--- src/rtl/display_pkg.sv ---
// Shared definitions for the display controller: SPI command encodings,
// decoder state type and pixel width helper.
package display_pkg;

  localparam logic [3:0] CMD_ROW_PREFIX = 4'hF;
  localparam logic [7:0] CMD_LOAD       = 8'h10;

  typedef enum logic [2:0] {
    ST_IDLE,
    ST_CMD,
    ST_ROW,
    ST_LOAD,
    ST_DISCARD
  } dec_state_t;

  function automatic int pixel_width(input int bitwidth);
    return 3 * bitwidth;
  endfunction

endpackage

--- src/rtl/spi_input_sync.sv ---
// Two-flop synchronizers for the SPI pins plus sclk rising-edge detection
// in the system clock domain.
module spi_input_sync (
  input  logic clk,
  input  logic rst,
  input  logic sclk,
  input  logic ss,
  input  logic mosi,
  output logic sclk_rise,
  output logic ss_s,
  output logic mosi_s
);

  logic [1:0] sclk_m, ss_m, mosi_m;
  logic       sclk_d;

  always_ff @(posedge clk or negedge rst) begin
    if (!rst) begin
      sclk_m <= '0;
      ss_m   <= '0;
      mosi_m <= '0;
      sclk_d <= 1'b0;
    end else begin
      sclk_m <= {sclk_m[0], sclk};
      ss_m   <= {ss_m[0], ss};
      mosi_m <= {mosi_m[0], mosi};
      sclk_d <= sclk_m[1];
    end
  end

  assign sclk_rise = sclk_m[1] & ~sclk_d;
  assign ss_s      = ss_m[1];
  assign mosi_s    = mosi_m[1];

endmodule

--- src/rtl/spi_controller.sv ---
// SPI-slave command decoder: streams RGB pixels of row-write commands to the
// frame buffer write port and raises a strobe on frame-load commands.
module spi_controller
  import display_pkg::*;
#(
  parameter int segments = 1,
  parameter int rows     = 8,
  parameter int columns  = 32,
  parameter int bitwidth = 8,
  localparam int nrows   = rows * segments,
  localparam int rw      = (nrows > 1) ? $clog2(nrows) : 1,
  localparam int cw      = (columns > 1) ? $clog2(columns) : 1,
  localparam int pw      = pixel_width(bitwidth)
) (
  input  logic          clk,
  input  logic          rst,
  input  logic          sclk,
  input  logic          ss,
  input  logic          mosi,
  output logic          miso,
  output logic [rw-1:0] wrow,
  output logic [cw-1:0] wcol,
  output logic [pw-1:0] wdata,
  output logic          wen,
  input  logic          ready,
  output logic          loaded
);

  localparam logic [cw:0] ncols = columns[cw:0];
  localparam logic [4:0]  nrow5 = nrows[4:0];

  logic                sclk_rise, ss_s, mosi_s;
  dec_state_t          state, state_d;
  logic [6:0]          shreg;
  logic [2:0]          bitcnt;
  logic [1:0]          pixcnt;
  logic [cw:0]         col;
  logic [bitwidth-1:0] ch0, ch1;
  logic [7:0]          byte_in;
  logic                byte_done, col_open, row_ok, pix_done;
  logic                wen_d, loaded_d, row_latch;

  spi_input_sync u_sync (
    .clk       (clk),
    .rst       (rst),
    .sclk      (sclk),
    .ss        (ss),
    .mosi      (mosi),
    .sclk_rise (sclk_rise),
    .ss_s      (ss_s),
    .mosi_s    (mosi_s)
  );

  // The byte is assembled combinationally so the completing bit acts in the
  // same cycle it is sampled, keeping the write strobe three clk after sclk.
  assign byte_in   = {shreg, mosi_s};
  assign byte_done = ss_s && sclk_rise && (bitcnt == 3'd7);
  assign col_open  = (col < ncols);
  assign row_ok    = (byte_in[7:4] == CMD_ROW_PREFIX) && ({1'b0, byte_in[3:0]} < nrow5);
  assign pix_done  = (state == ST_ROW) && byte_done && (pixcnt == 2'd2) && col_open;
  assign miso      = 1'b0;

  always_ff @(posedge clk or negedge rst) begin
    if (!rst) state <= ST_IDLE;
    else      state <= state_d;
  end

  always_comb begin
    state_d = state;
    if (!ss_s) begin
      state_d = ST_IDLE;
    end else begin
      case (state)
        ST_IDLE: if (sclk_rise) state_d = ST_CMD;
        ST_CMD: begin
          if (byte_done) begin
            if (byte_in == CMD_LOAD) state_d = ST_LOAD;
            else if (row_ok)         state_d = ST_ROW;
            else                     state_d = ST_DISCARD;
          end
        end
        ST_LOAD: state_d = ST_DISCARD;
        default: state_d = state;
      endcase
    end
  end

  always_comb begin
    wen_d     = 1'b0;
    loaded_d  = 1'b0;
    row_latch = 1'b0;
    if (ss_s) begin
      case (state)
        ST_CMD:  row_latch = byte_done && row_ok;
        ST_ROW:  wen_d     = pix_done && ready;
        ST_LOAD: loaded_d  = ready;
        default: ;
      endcase
    end
  end

  always_ff @(posedge clk or negedge rst) begin
    if (!rst) begin
      shreg  <= '0;
      bitcnt <= '0;
      pixcnt <= '0;
      col    <= '0;
      ch0    <= '0;
      ch1    <= '0;
      wen    <= 1'b0;
      loaded <= 1'b0;
      wdata  <= '0;
      wrow   <= '0;
      wcol   <= '0;
    end else begin
      wen    <= wen_d;
      loaded <= loaded_d;
      if (!ss_s) begin
        bitcnt <= '0;
        pixcnt <= '0;
        col    <= '0;
      end else begin
        if (sclk_rise) begin
          shreg  <= byte_in[6:0];
          bitcnt <= bitcnt + 3'd1;
        end
        if (row_latch) begin
          wrow   <= rw'(byte_in[3:0]);
          col    <= '0;
          pixcnt <= '0;
        end
        // Dropped pixels (ready low) still consume a column slot.
        if ((state == ST_ROW) && byte_done && col_open) begin
          case (pixcnt)
            2'd0: begin
              ch0    <= bitwidth'(byte_in);
              pixcnt <= 2'd1;
            end
            2'd1: begin
              ch1    <= bitwidth'(byte_in);
              pixcnt <= 2'd2;
            end
            default: begin
              pixcnt <= 2'd0;
              col    <= col + 1'b1;
            end
          endcase
        end
        if (wen_d) begin
          wdata <= {ch0, ch1, bitwidth'(byte_in)};
          wcol  <= col[cw-1:0];
        end
      end
    end
  end

endmodule

--- config.mk ---
export PLATFORM = asap7
export DESIGN_NAME = spi_controller
export DESIGN_NICKNAME = d
export VERILOG_FILES = /design/src/rtl/display_pkg.sv /design/src/rtl/spi_input_sync.sv /design/src/rtl/spi_controller.sv
export SDC_FILE = /design/constraint.sdc
export NUM_CORES = 1
export LEC_CHECK = 0
export BUFFER_PORTS_ARGS = -buffer_cell BUFx2_ASAP7_75t_R
export CORE_MARGIN = 1.5
export CORE_UTILIZATION = 54
export CORNER = BC
export DETAILED_ROUTE_END_ITERATION = 8
export PLACE_DENSITY = 0.78
export SYNTH_ARGS = -nofsm -noshare
export SYNTH_HDL_FRONTEND = slang
export SYNTH_HIERARCHICAL = 1
export SYNTH_MINIMUM_KEEP_SIZE = 0
export SYNTH_SLANG_ARGS = --single-unit
--- constraint.sdc ---
# times in ps, capacitances in fF
create_clock -name clk -period 194 [get_ports clk]
set_clock_uncertainty 20 [all_clocks]
set_input_delay 29.1 -clock clk [delete_from_list [all_inputs] [get_ports clk]]
set_output_delay 29.1 -clock clk [all_outputs]
set_load 3 [all_outputs]
==> results of run 1 <==
## Yosys cell counts (all sizes together), types with 2 or more instances
cell type | number | area share (%)
AND2 | 11 | 1.8
AND3 | 9 | 1.6
AND4 | 18 | 3.3
AND5 | 4 | 0.83
AO21 | 8 | 1.2
AO31 | 3 | 1.2
AOI21 | 16 | 3.3
BUF | 24 | 4.2
DFFASRHQN | 78 | 53
INV | 78 | 6.2
NAND2 | 9 | 1.5
NOR2 | 2 | 0.31
NOR3 | 2 | 0.80
OA21 | 40 | 7.3
OA211 | 7 | 1.5
OA31 | 2 | 0.78
OAI21 | 4 | 0.83
OR3 | 7 | 1.1
OR4 | 35 | 6.4
OR5 | 5 | 1.1
TIEHI | 2 | 0.16
XOR2 | 2 | 0.57
## worst min-delay path by stage
stage	end	slack [ps]
6_report	u_sync/mosi_m[0]	7
5_1_grt	loaded	4
4_1_cts	ch0[6]	0.2
3_5_place_dp	u_sync/sclk_m[0]	10
3_3_place_gp	u_sync/mosi_m[0]	10
2_1_floorplan	bitcnt[0]	-8
## timing repair
item / 4_1_cts / 5_1_grt
pin swaps: 12 / 4
hold buffers: 18 / 1
endpoints found under the hold margin: 62 / 7
setup buffers: 6 / 1
endpoints found under the setup margin: 57 / 61
gates cloned: 5 / 0
resized for setup: 9 / 1
## registers in the layout, summed over array words and instances (netlist names), 3 cells and up
name    cells
shreg       7
ch0         8
wrow        3
state       3
ch1         8
wcol        5
col         6
wdata      24
bitcnt      3
## kinds of logic after synthesis
family	count (synthesis)
AND/OR/NAND/NOR	103
other	3
AO/OA/AOI/OAI	83
XOR/XNOR	3
buffers and inverters	102
flip-flops	78
## area by class of cell
type,instances,area (um^2)
Clock buffer,15,1.50
Timing Repair Buffer,126,10.9
Inverter,78,3.51
Tie cell,79,3.46
Multi-Input combinational cell,190,20.8
Sequential cell,78,29.6
Tap cell,74,2.16
Fill cell,512,29.5
## layout by cell type, fill, tap and decap left out, types with 2 or more instances in the layout
| cell type | count |
|---|---|
| AND2x2 | 9 |
| AND2x4 | 2 |
| AND3x1 | 8 |
| AND4x1 | 18 |
| AND5x1 | 4 |
| AO21x1 | 8 |
| AO31x2 | 3 |
| AOI21x1 | 16 |
| BUFx2 | 70 |
| BUFx3 | 55 |
| BUFx6f | 12 |
| BUFx8 | 4 |
| DFFASRHQNx1 | 78 |
| INVx1 | 74 |
| INVx2 | 2 |
| NAND2x1 | 9 |
| NOR2x1 | 2 |
| OA211x2 | 7 |
| OA21x2 | 40 |
| OA31x2 | 2 |
| OAI21x1 | 4 |
| OR3x1 | 6 |
| OR4x1 | 34 |
| OR5x1 | 4 |
| TIEHIx1 | 78 |
| XOR2x2 | 2 |
## through the flow
stage	utilization [%]	TNS [ps]	power, W
4_1_cts	70.7	-371	0.00112
6_report	70.9	-413	0.00113
3_3_place_gp	66.8	-201	0.000762
2_1_floorplan	-	-367	0.000652
3_5_place_dp	66.8	-289	0.000766
5_1_grt	70.9	-692	0.00116
## critical path, delay by kind of cell, from the launching register on
kind,cells,cell delay (ps)
compound gates,1,8
flops,1,52
simple gates,4,90
buf+inv,2,26
## power by group through the flow
stage	sequential (W)	clock [W]	combinational (W)
global placement	0.000479	0	0.000283
CTS	0.000467	0.000361	0.000296
finish	0.000467	0.000362	0.000299
detailed placement	0.000480	0	0.000286
floorplan	0.000489	0	0.000163
global route	0.000469	0.000380	0.000311
## layer usage
layer | track usage [%] | routed length (um)
M3 | 16.7 | 584
M2 | 19.0 | 411
M4 | 2.08 | 135
M6 | 0 | 0
M7 | 0 | 0
M5 | 2.49 | 31
==> results.cfg, run 1 <==
[synthesis]
synthXorXnorAreaFrac_pct = 0.856
yosysSeqAreaShare_pct = 52.6
synth_compound_area_share_pct = 17.1
yosys.area_share.simple_pct = 18.8
synth_comb_area_leader = simple AND/OR/NAND/NOR gates
ys_types = 38
synth_fa_ha_area_share_pct = 0
synth_area_um2 = 56.2
synth.yosys.warnings = 33
ys_seq_elements = 78
synthArstFlopShare_pct = 100
syn_inst = 372
synth_area_per_cell_um2 = 0.151
ys.flop_type = DFFASRHQNx1

[timing]
min_period_ps = 204
tightest_slew_ps = 49.1
clock.fmax_ghz = 4.90
setup_viol = 58
worst_slack_ps = -9.91
hold_viol = 0
slew_headroom_pct = 84.7
whs_ps = 6.55
slew_violations = 0
rsz0062_at_grt = true
fin_crit_sh_pct = 105

[grt]
grt_pass1_vias = 3829
grt_pass1_wl_mm = 1.90
overflow = 0
track_usage_pct = 8.26
grt_max_degree = 33

[power_and_ir_drop]
swShare_pct = 33.3
p_seq_share_pct = 41.4
p_leak_nw = 36.7
ir_drop_mv = 6.32
clock_power_share_pct = 32.0
switchingPower_w = 0.000376
combPwrFrac_pct = 26.5
internal-power_w = 0.000753
p_per_area_nw_per_um2 = 15700

[drt]
drcViolationCount = 0
first_pass_iters = 5
vias = 4243
drt_iter0_drc = 107
drt-vias-per-instance = 6.63
drt-total-wl_mm = 1.16
ant_nets = 0
wl_per_cell_um = 1.82

[floorplan]
coreArea_um2 = 101
die_w_um = 13.2
rows = 37
io_pins = 41
dieArea_um2 = 174
fp.dieH_um = 13.2
start_util_pct = 55.4

[placed_design]
post-place-ws_ps = -9.83
io_buffers = 39
place_inst = 594
place.gp.congestion = 0.574
postPlaceCellArea_um2 = 67.8
dp_hpwl_um = 840

[setup_path]
r2r_setup_slack_ps = -10
criticalPathCategory = flop to flop
cpPeakStageDelay_ps = 52
crit_end = col[5]
cp.arrival_ps = 225
path_cells = INVx4, AND2x4, AND2x4, AND2x2, AND5x1, BUFx3, AOI211x1
r2r-end = col[5]
cp_common_cell = AND2x4
r2r-start = u_sync/sclk_m[1]
crit_fanout = 6
cp_data_required_time_ps = 215
slowest_stage = DFFASRHQNx1
critPathLaunchType = flop
end_kind = flop
crit_start = u_sync/sclk_m[1]
reg2reg_depth = 7

[min_path]
worstHoldPathCells = 5
min_path_type = input port to flop
hold_start = mosi

[clocking]
cts-root-buf = BUFx2
clock_sinks = 78
htree_levels = 3
clkTransAtPathRegs_ps = 25
cts_tree = built
worstSkewPairLatency_ps = 46
cts_buffers = 9
cts_buffer_depth = 2

[run_status]
status = finished, violations left
violations = negative setup slack

[cells_and_area]
area_growth_pct = 28.0
antenna_cells = 0
final_cells = 640
fin_area_um2 = 71.9
finalNetCount = 568
final_layout_size_suffix_gt1_share_pct = 38.7

[run]
maxCapViolCount = 0
(Power assumes the default switching activity.)
==> inputs of run 2 (changes only) <==
--- a/config.mk
+++ b/config.mk
@@ -16,3 +16,4 @@
 export SYNTH_HIERARCHICAL = 1
 export SYNTH_MINIMUM_KEEP_SIZE = 0
 export SYNTH_SLANG_ARGS = --single-unit
+export TNS_END_PERCENT = 5
==> run 2 against run 1 <==
Against the previous run:
- the flow still finishes with violations (negative setup slack)
- final cell count down 0.78%
- power shrank 1.7%
- register-to-register slack got worse by 3 ps
- flip-flop and latch count stayed put
- critical path type unchanged
- via count is 2.7% lower
- largest power group unchanged
- die area did not move
==> results.cfg, run 2 (synthesis gave the netlist of run 1 again) <==
[timing]
finalSetupTns_ps = -540
slew_headroom_pct = 74.8
clock.fmax_ghz = 4.84
rsz0062_at_grt = true
min_period_ps = 207
worst_slack_ps = -12.6
setup_viol = 58
slew_violations = 0
tightest_slew_ps = 80.6
hold_viol = 0
fin_crit_sh_pct = 107

[run_status]
violations = negative setup slack
status = finished, violations left

[power_and_ir_drop]
p_per_area_nw_per_um2 = 15500
ir_drop_mv = 5.29
p_leak_nw = 36.5

[drt]
drt_iter0_drc = 186
wl_per_cell_um = 1.84
drt-total-wl_mm = 1.17
first_pass_iters = 4
drt-vias-per-instance = 6.50
drcViolationCount = 0
vias = 4128
ant_nets = 0

[floorplan]
io_pins = 41
dieArea_um2 = 174
die_w_um = 13.2
rows = 37
coreArea_um2 = 101
start_util_pct = 55.4
fp.dieH_um = 13.2

[cells_and_area]
antenna_cells = 0
final_layout_size_suffix_gt1_share_pct = 38.3
top_register = wdata
reg.largest.list = wdata: 24 flops, ch0: 8 flops, ch1: 8 flops
layout_common_cells = 78 x DFFASRHQNx1, 78 x TIEHIx1, 74 x INVx1
fin_area_um2 = 71.7
largest_reg_flops = 24
finalNetCount = 562
final_util_pct = 70.7
area_growth_pct = 27.7

[grt]
grt_max_degree = 22
grt_pass1_wl_mm = 1.91
track_usage_pct = 8.29
grt_pass1_vias = 3931
overflow = 0

[clocking]
cts-root-buf = BUFx2
worstSkewPairLatency_ps = 49
cts_buffer_depth = 2
cts_tree = built
cts_buffers = 9
htree_levels = 3
clkTransAtPathRegs_ps = 31
clock_sinks = 78

[setup_path]
cp.arrival_ps = 223
criticalPathCategory = flop to flop
crit_fanout = 15
end_kind = flop
critPathLaunchType = flop
cp_data_required_time_ps = 211

[placed_design]
place.gp.congestion = 0.562
dp_hpwl_um = 845
io_buffers = 39
postPlaceCellArea_um2 = 67.6

[min_path]
min_path_type = input port to flop

[run]
maxCapViolCount = 0
==> run 2: cell count changes in the layout (fill, tap and decap cells not counted), sizes merged <==
cell / change
BUF: -10
INV: +5
==> run 2: routing by layer <==
metal  track usage, %  wire [um]
M2               19.2        412
M3               16.4        578
M5               2.76         33
M7                  0          0
M4               2.26        143
M6                  0          0
==> run 2: final timing paths <==
path	start	endpoint	slack, ps	cells after the start
setup / recovery	u_sync/ss_m[1]	wdata[2]	-13	6
hold / removal	mosi	u_sync/mosi_m[0]	3	5
max in group asynchronous	rst	wdata[17]	107	5
setup reg to reg	u_sync/ss_m[1]	wdata[2]	-13	6
min in group asynchronous	rst	u_sync/ss_m[1]	4	5
hold reg to reg	u_sync/sclk_m[0]	u_sync/sclk_m[1]	8	1
==> run 2: final cells by class <==
cell class | count | area, um^2
tie | 79 | 3.46
multi-input combinational | 190 | 21.0
timing repair buffer | 120 | 10.6
tap | 74 | 2.16
fill | 510 | 29.7
inverter | 78 | 3.51
clock inverter | 5 | 0.394
clock buffer | 11 | 1.01
sequential | 78 | 29.6
==> run 2: what timing repair did <==
| action | CTS | global route |
|---|---|---|
| hold buffers | 19 | 0 |
| pin swaps | 26 | 9 |
| resized for setup | 10 | 1 |
| setup endpoints to repair | 58 | 60 |
| gates cloned | 2 | 0 |
| endpoints found under the hold margin | 25 | 0 |
| setup buffers | 6 | 1 |
==> run 2: critical path: stages (launching register included) <==
cell	delay, ps
DFFASRHQNx1	47
INVx2	14
INVx3	6
OR5x2	46
NOR3x2	15
BUFx6f	18
OA21x2	20
==> run 2: report_power, final <==
group | internal (W) | leakage, nW | switching [W]
registers | 0.000442 | 8.39 | 0.0000243
clock network | 0.000124 | 0.973 | 0.000220
logic | 0.000140 | 27.1 | 0.000160
total | 0.000705 | 36.5 | 0.000404
==> run 2: stage by stage <==
| step | power, W | setup slack (ps) | hold slack, ps | instances |
|---|---|---|---|---|
| floorplan | 0.000652 | -17.3 | -7.80 | 448 |
| global placement | 0.000760 | -17.5 | 10.2 | 591 |
| detailed placement | 0.000763 | -18.6 | 10.2 | 591 |
| CTS | 0.00111 | -7.36 | 2.44 | 634 |
| global route | 0.00115 | -15.1 | 0.843 | 635 |
| finish | 0.00111 | -12.6 | 3.09 | 635 |
==> inputs of run 3 (changes only) <==
--- a/config.mk
+++ b/config.mk
@@ -11,6 +11,7 @@
 export CORNER = BC
 export DETAILED_ROUTE_END_ITERATION = 8
 export PLACE_DENSITY = 0.78
+export SETUP_SLACK_MARGIN = 50.0
 export SYNTH_ARGS = -nofsm -noshare
 export SYNTH_HDL_FRONTEND = slang
 export SYNTH_HIERARCHICAL = 1
==> run 3 against run 2 <==
Against the previous run:
- the flow still finishes with violations (negative setup slack)
- flip-flop and latch count did not move
- sequential share of layout area fell by 0.25 points
- global-route usage barely moved
- critical path depth rose by 1
- largest cell class unchanged
==> results.cfg, run 3 (synthesis gave the netlist of run 1 again) <==
[grt]
track_usage_pct = 8.32
grt_pass1_wl_mm = 1.92
grt_max_degree = 22
grt_pass1_vias = 3940
overflow = 0

[cells_and_area]
reg.largest.list = wdata: 24 flops, ch0: 8 flops, ch1: 8 flops
top_register = wdata
fin_area_um2 = 72.2
final_cells = 635
final_util_pct = 71.2
finalNetCount = 562
area_growth_pct = 28.5
largest_reg_flops = 24
antenna_cells = 0
layout_common_cells = 78 x DFFASRHQNx1, 78 x TIEHIx1, 74 x INVx1
final_layout_size_suffix_gt1_share_pct = 38.5

[timing]
slew_violations = 0
finalSetupTns_ps = -491
hold_viol = 0
fin_crit_sh_pct = 106
setup_viol = 58
worst_slack_ps = -11.3
clock.fmax_ghz = 4.87
tightest_slew_ps = 76.8
rsz0062_at_grt = true
slew_headroom_pct = 76.0
min_period_ps = 205

[drt]
first_pass_iters = 4
wl_per_cell_um = 1.83
drt-vias-per-instance = 6.57
vias = 4170
drcViolationCount = 0
drt_iter0_drc = 153
drt-total-wl_mm = 1.16
ant_nets = 0

[run]
maxCapViolCount = 0

[placed_design]
postPlaceCellArea_um2 = 67.6
place_inst = 591
place.gp.congestion = 0.562
dp_hpwl_um = 845
io_buffers = 39

[floorplan]
dieArea_um2 = 174
start_util_pct = 55.4
rows = 37
coreArea_um2 = 101
io_pins = 41
die_w_um = 13.2
fp.dieH_um = 13.2

[setup_path]
slowest_stage = DFFASRHQNx1
cpPeakStageDelay_ps = 52
critPathLaunchType = flop
cp_common_cell = AND2x4
end_kind = flop
criticalPathCategory = flop to flop
cp.arrival_ps = 220
crit_fanout = 8
cp_data_required_time_ps = 209
path_cells = INVx4, AND2x4, AND2x4, NAND2x2, OR4x1, BUFx6f, AOI21x1

[clocking]
cts_tree = built
htree_levels = 3
cts_buffers = 9
clock_sinks = 78
clkTransAtPathRegs_ps = 30
worstSkewPairLatency_ps = 49
cts_buffer_depth = 2
cts-root-buf = BUFx2

[power_and_ir_drop]
p_leak_nw = 37.2
p_per_area_nw_per_um2 = 15500
report.power.total_w = 0.00112
ir_drop_mv = 5.32

[run_status]
status = finished, violations left
violations = negative setup slack

[min_path]
min_path_type = input port to flop
[run 3: changes by cell type in the layout (fill, tap and decap cells not counted)]
cell / previous run / this run
BUFx2: 67 / 42
BUFx3: 45 / 69
BUFx6f: 17 / 18
AND3x2: 0 / 1
AND3x1: 8 / 7
[run 3: final cells by class]
class,instances,area [um^2]
Inverter,78,3.51
Tie cell,79,3.46
Tap cell,74,2.16
Multi-Input combinational cell,190,21.0
Clock buffer,11,1.01
Clock inverter,5,0.394
Sequential cell,78,29.6
Timing Repair Buffer,120,11.1
Fill cell,516,29.2
[run 3: worst max-delay path, delay by kind of cell (launching register included)]
kind                   cells  cell delay [ps]
AND/OR/NAND/NOR            4               79
AO/OA/AOI/OAI              1               10
buffers and inverters      2               25
flip-flops                 1               52
[run 3: per-layer routing]
layer | routed length, um | vias up | share of wire (%) | global-route usage, %
M1 | - | 1553 | - | -
M2 | 417 | 2254 | 36 | 19.4
M3 | 574 | 323 | 49 | 16.5
M4 | 136 | 40 | 12 | 2.08
M5 | 34 | 0 | 2.9 | 2.72
M6 | 0 | 0 | 0 | 0
M7 | 0 | - | 0 | 0
[run 3: repair_timing]
action | CTS | global route
setup buffers | 6 | 1
hold buffers | 19 | 0
hold endpoints to repair | 25 | 0
cloned | 2 | 0
pin swaps | 31 | 9
gates resized for setup | 34 | 5
endpoints found under the setup margin | 105 | 105
[run 3: power by group]
part	switching (W)	total [W]	internal, W
combinational	0.000161	0.000306	0.000144
sequential	0.0000243	0.000466	0.000442
clock	0.000220	0.000344	0.000124
total	0.000406	0.00112	0.000710
[run 3: path summary, 6_finish.rpt]
path                                  start          endpoint  slack [ps]  cells past startpoint
max                        u_sync/sclk_m[1]            ch1[5]         -11                      7
min                                    mosi  u_sync/mosi_m[0]           3                      5
max reg2reg                u_sync/sclk_m[1]            ch1[5]         -11                      7
min reg2reg                u_sync/sclk_m[0]  u_sync/sclk_m[1]           8                      1
max in group asynchronous               rst           wcol[0]         108                      5
min in group asynchronous               rst    u_sync/ss_m[1]           4                      5
[run 3: per-stage QoR]
stage          worst slack [ps]  hold slack (ps)
4_1_cts                   -7.36             2.44
5_1_grt                   -14.9            0.843
3_3_place_gp              -17.5             10.2
3_5_place_dp              -18.6             10.2
2_1_floorplan             -17.3            -7.80
6_report                  -11.3             3.26
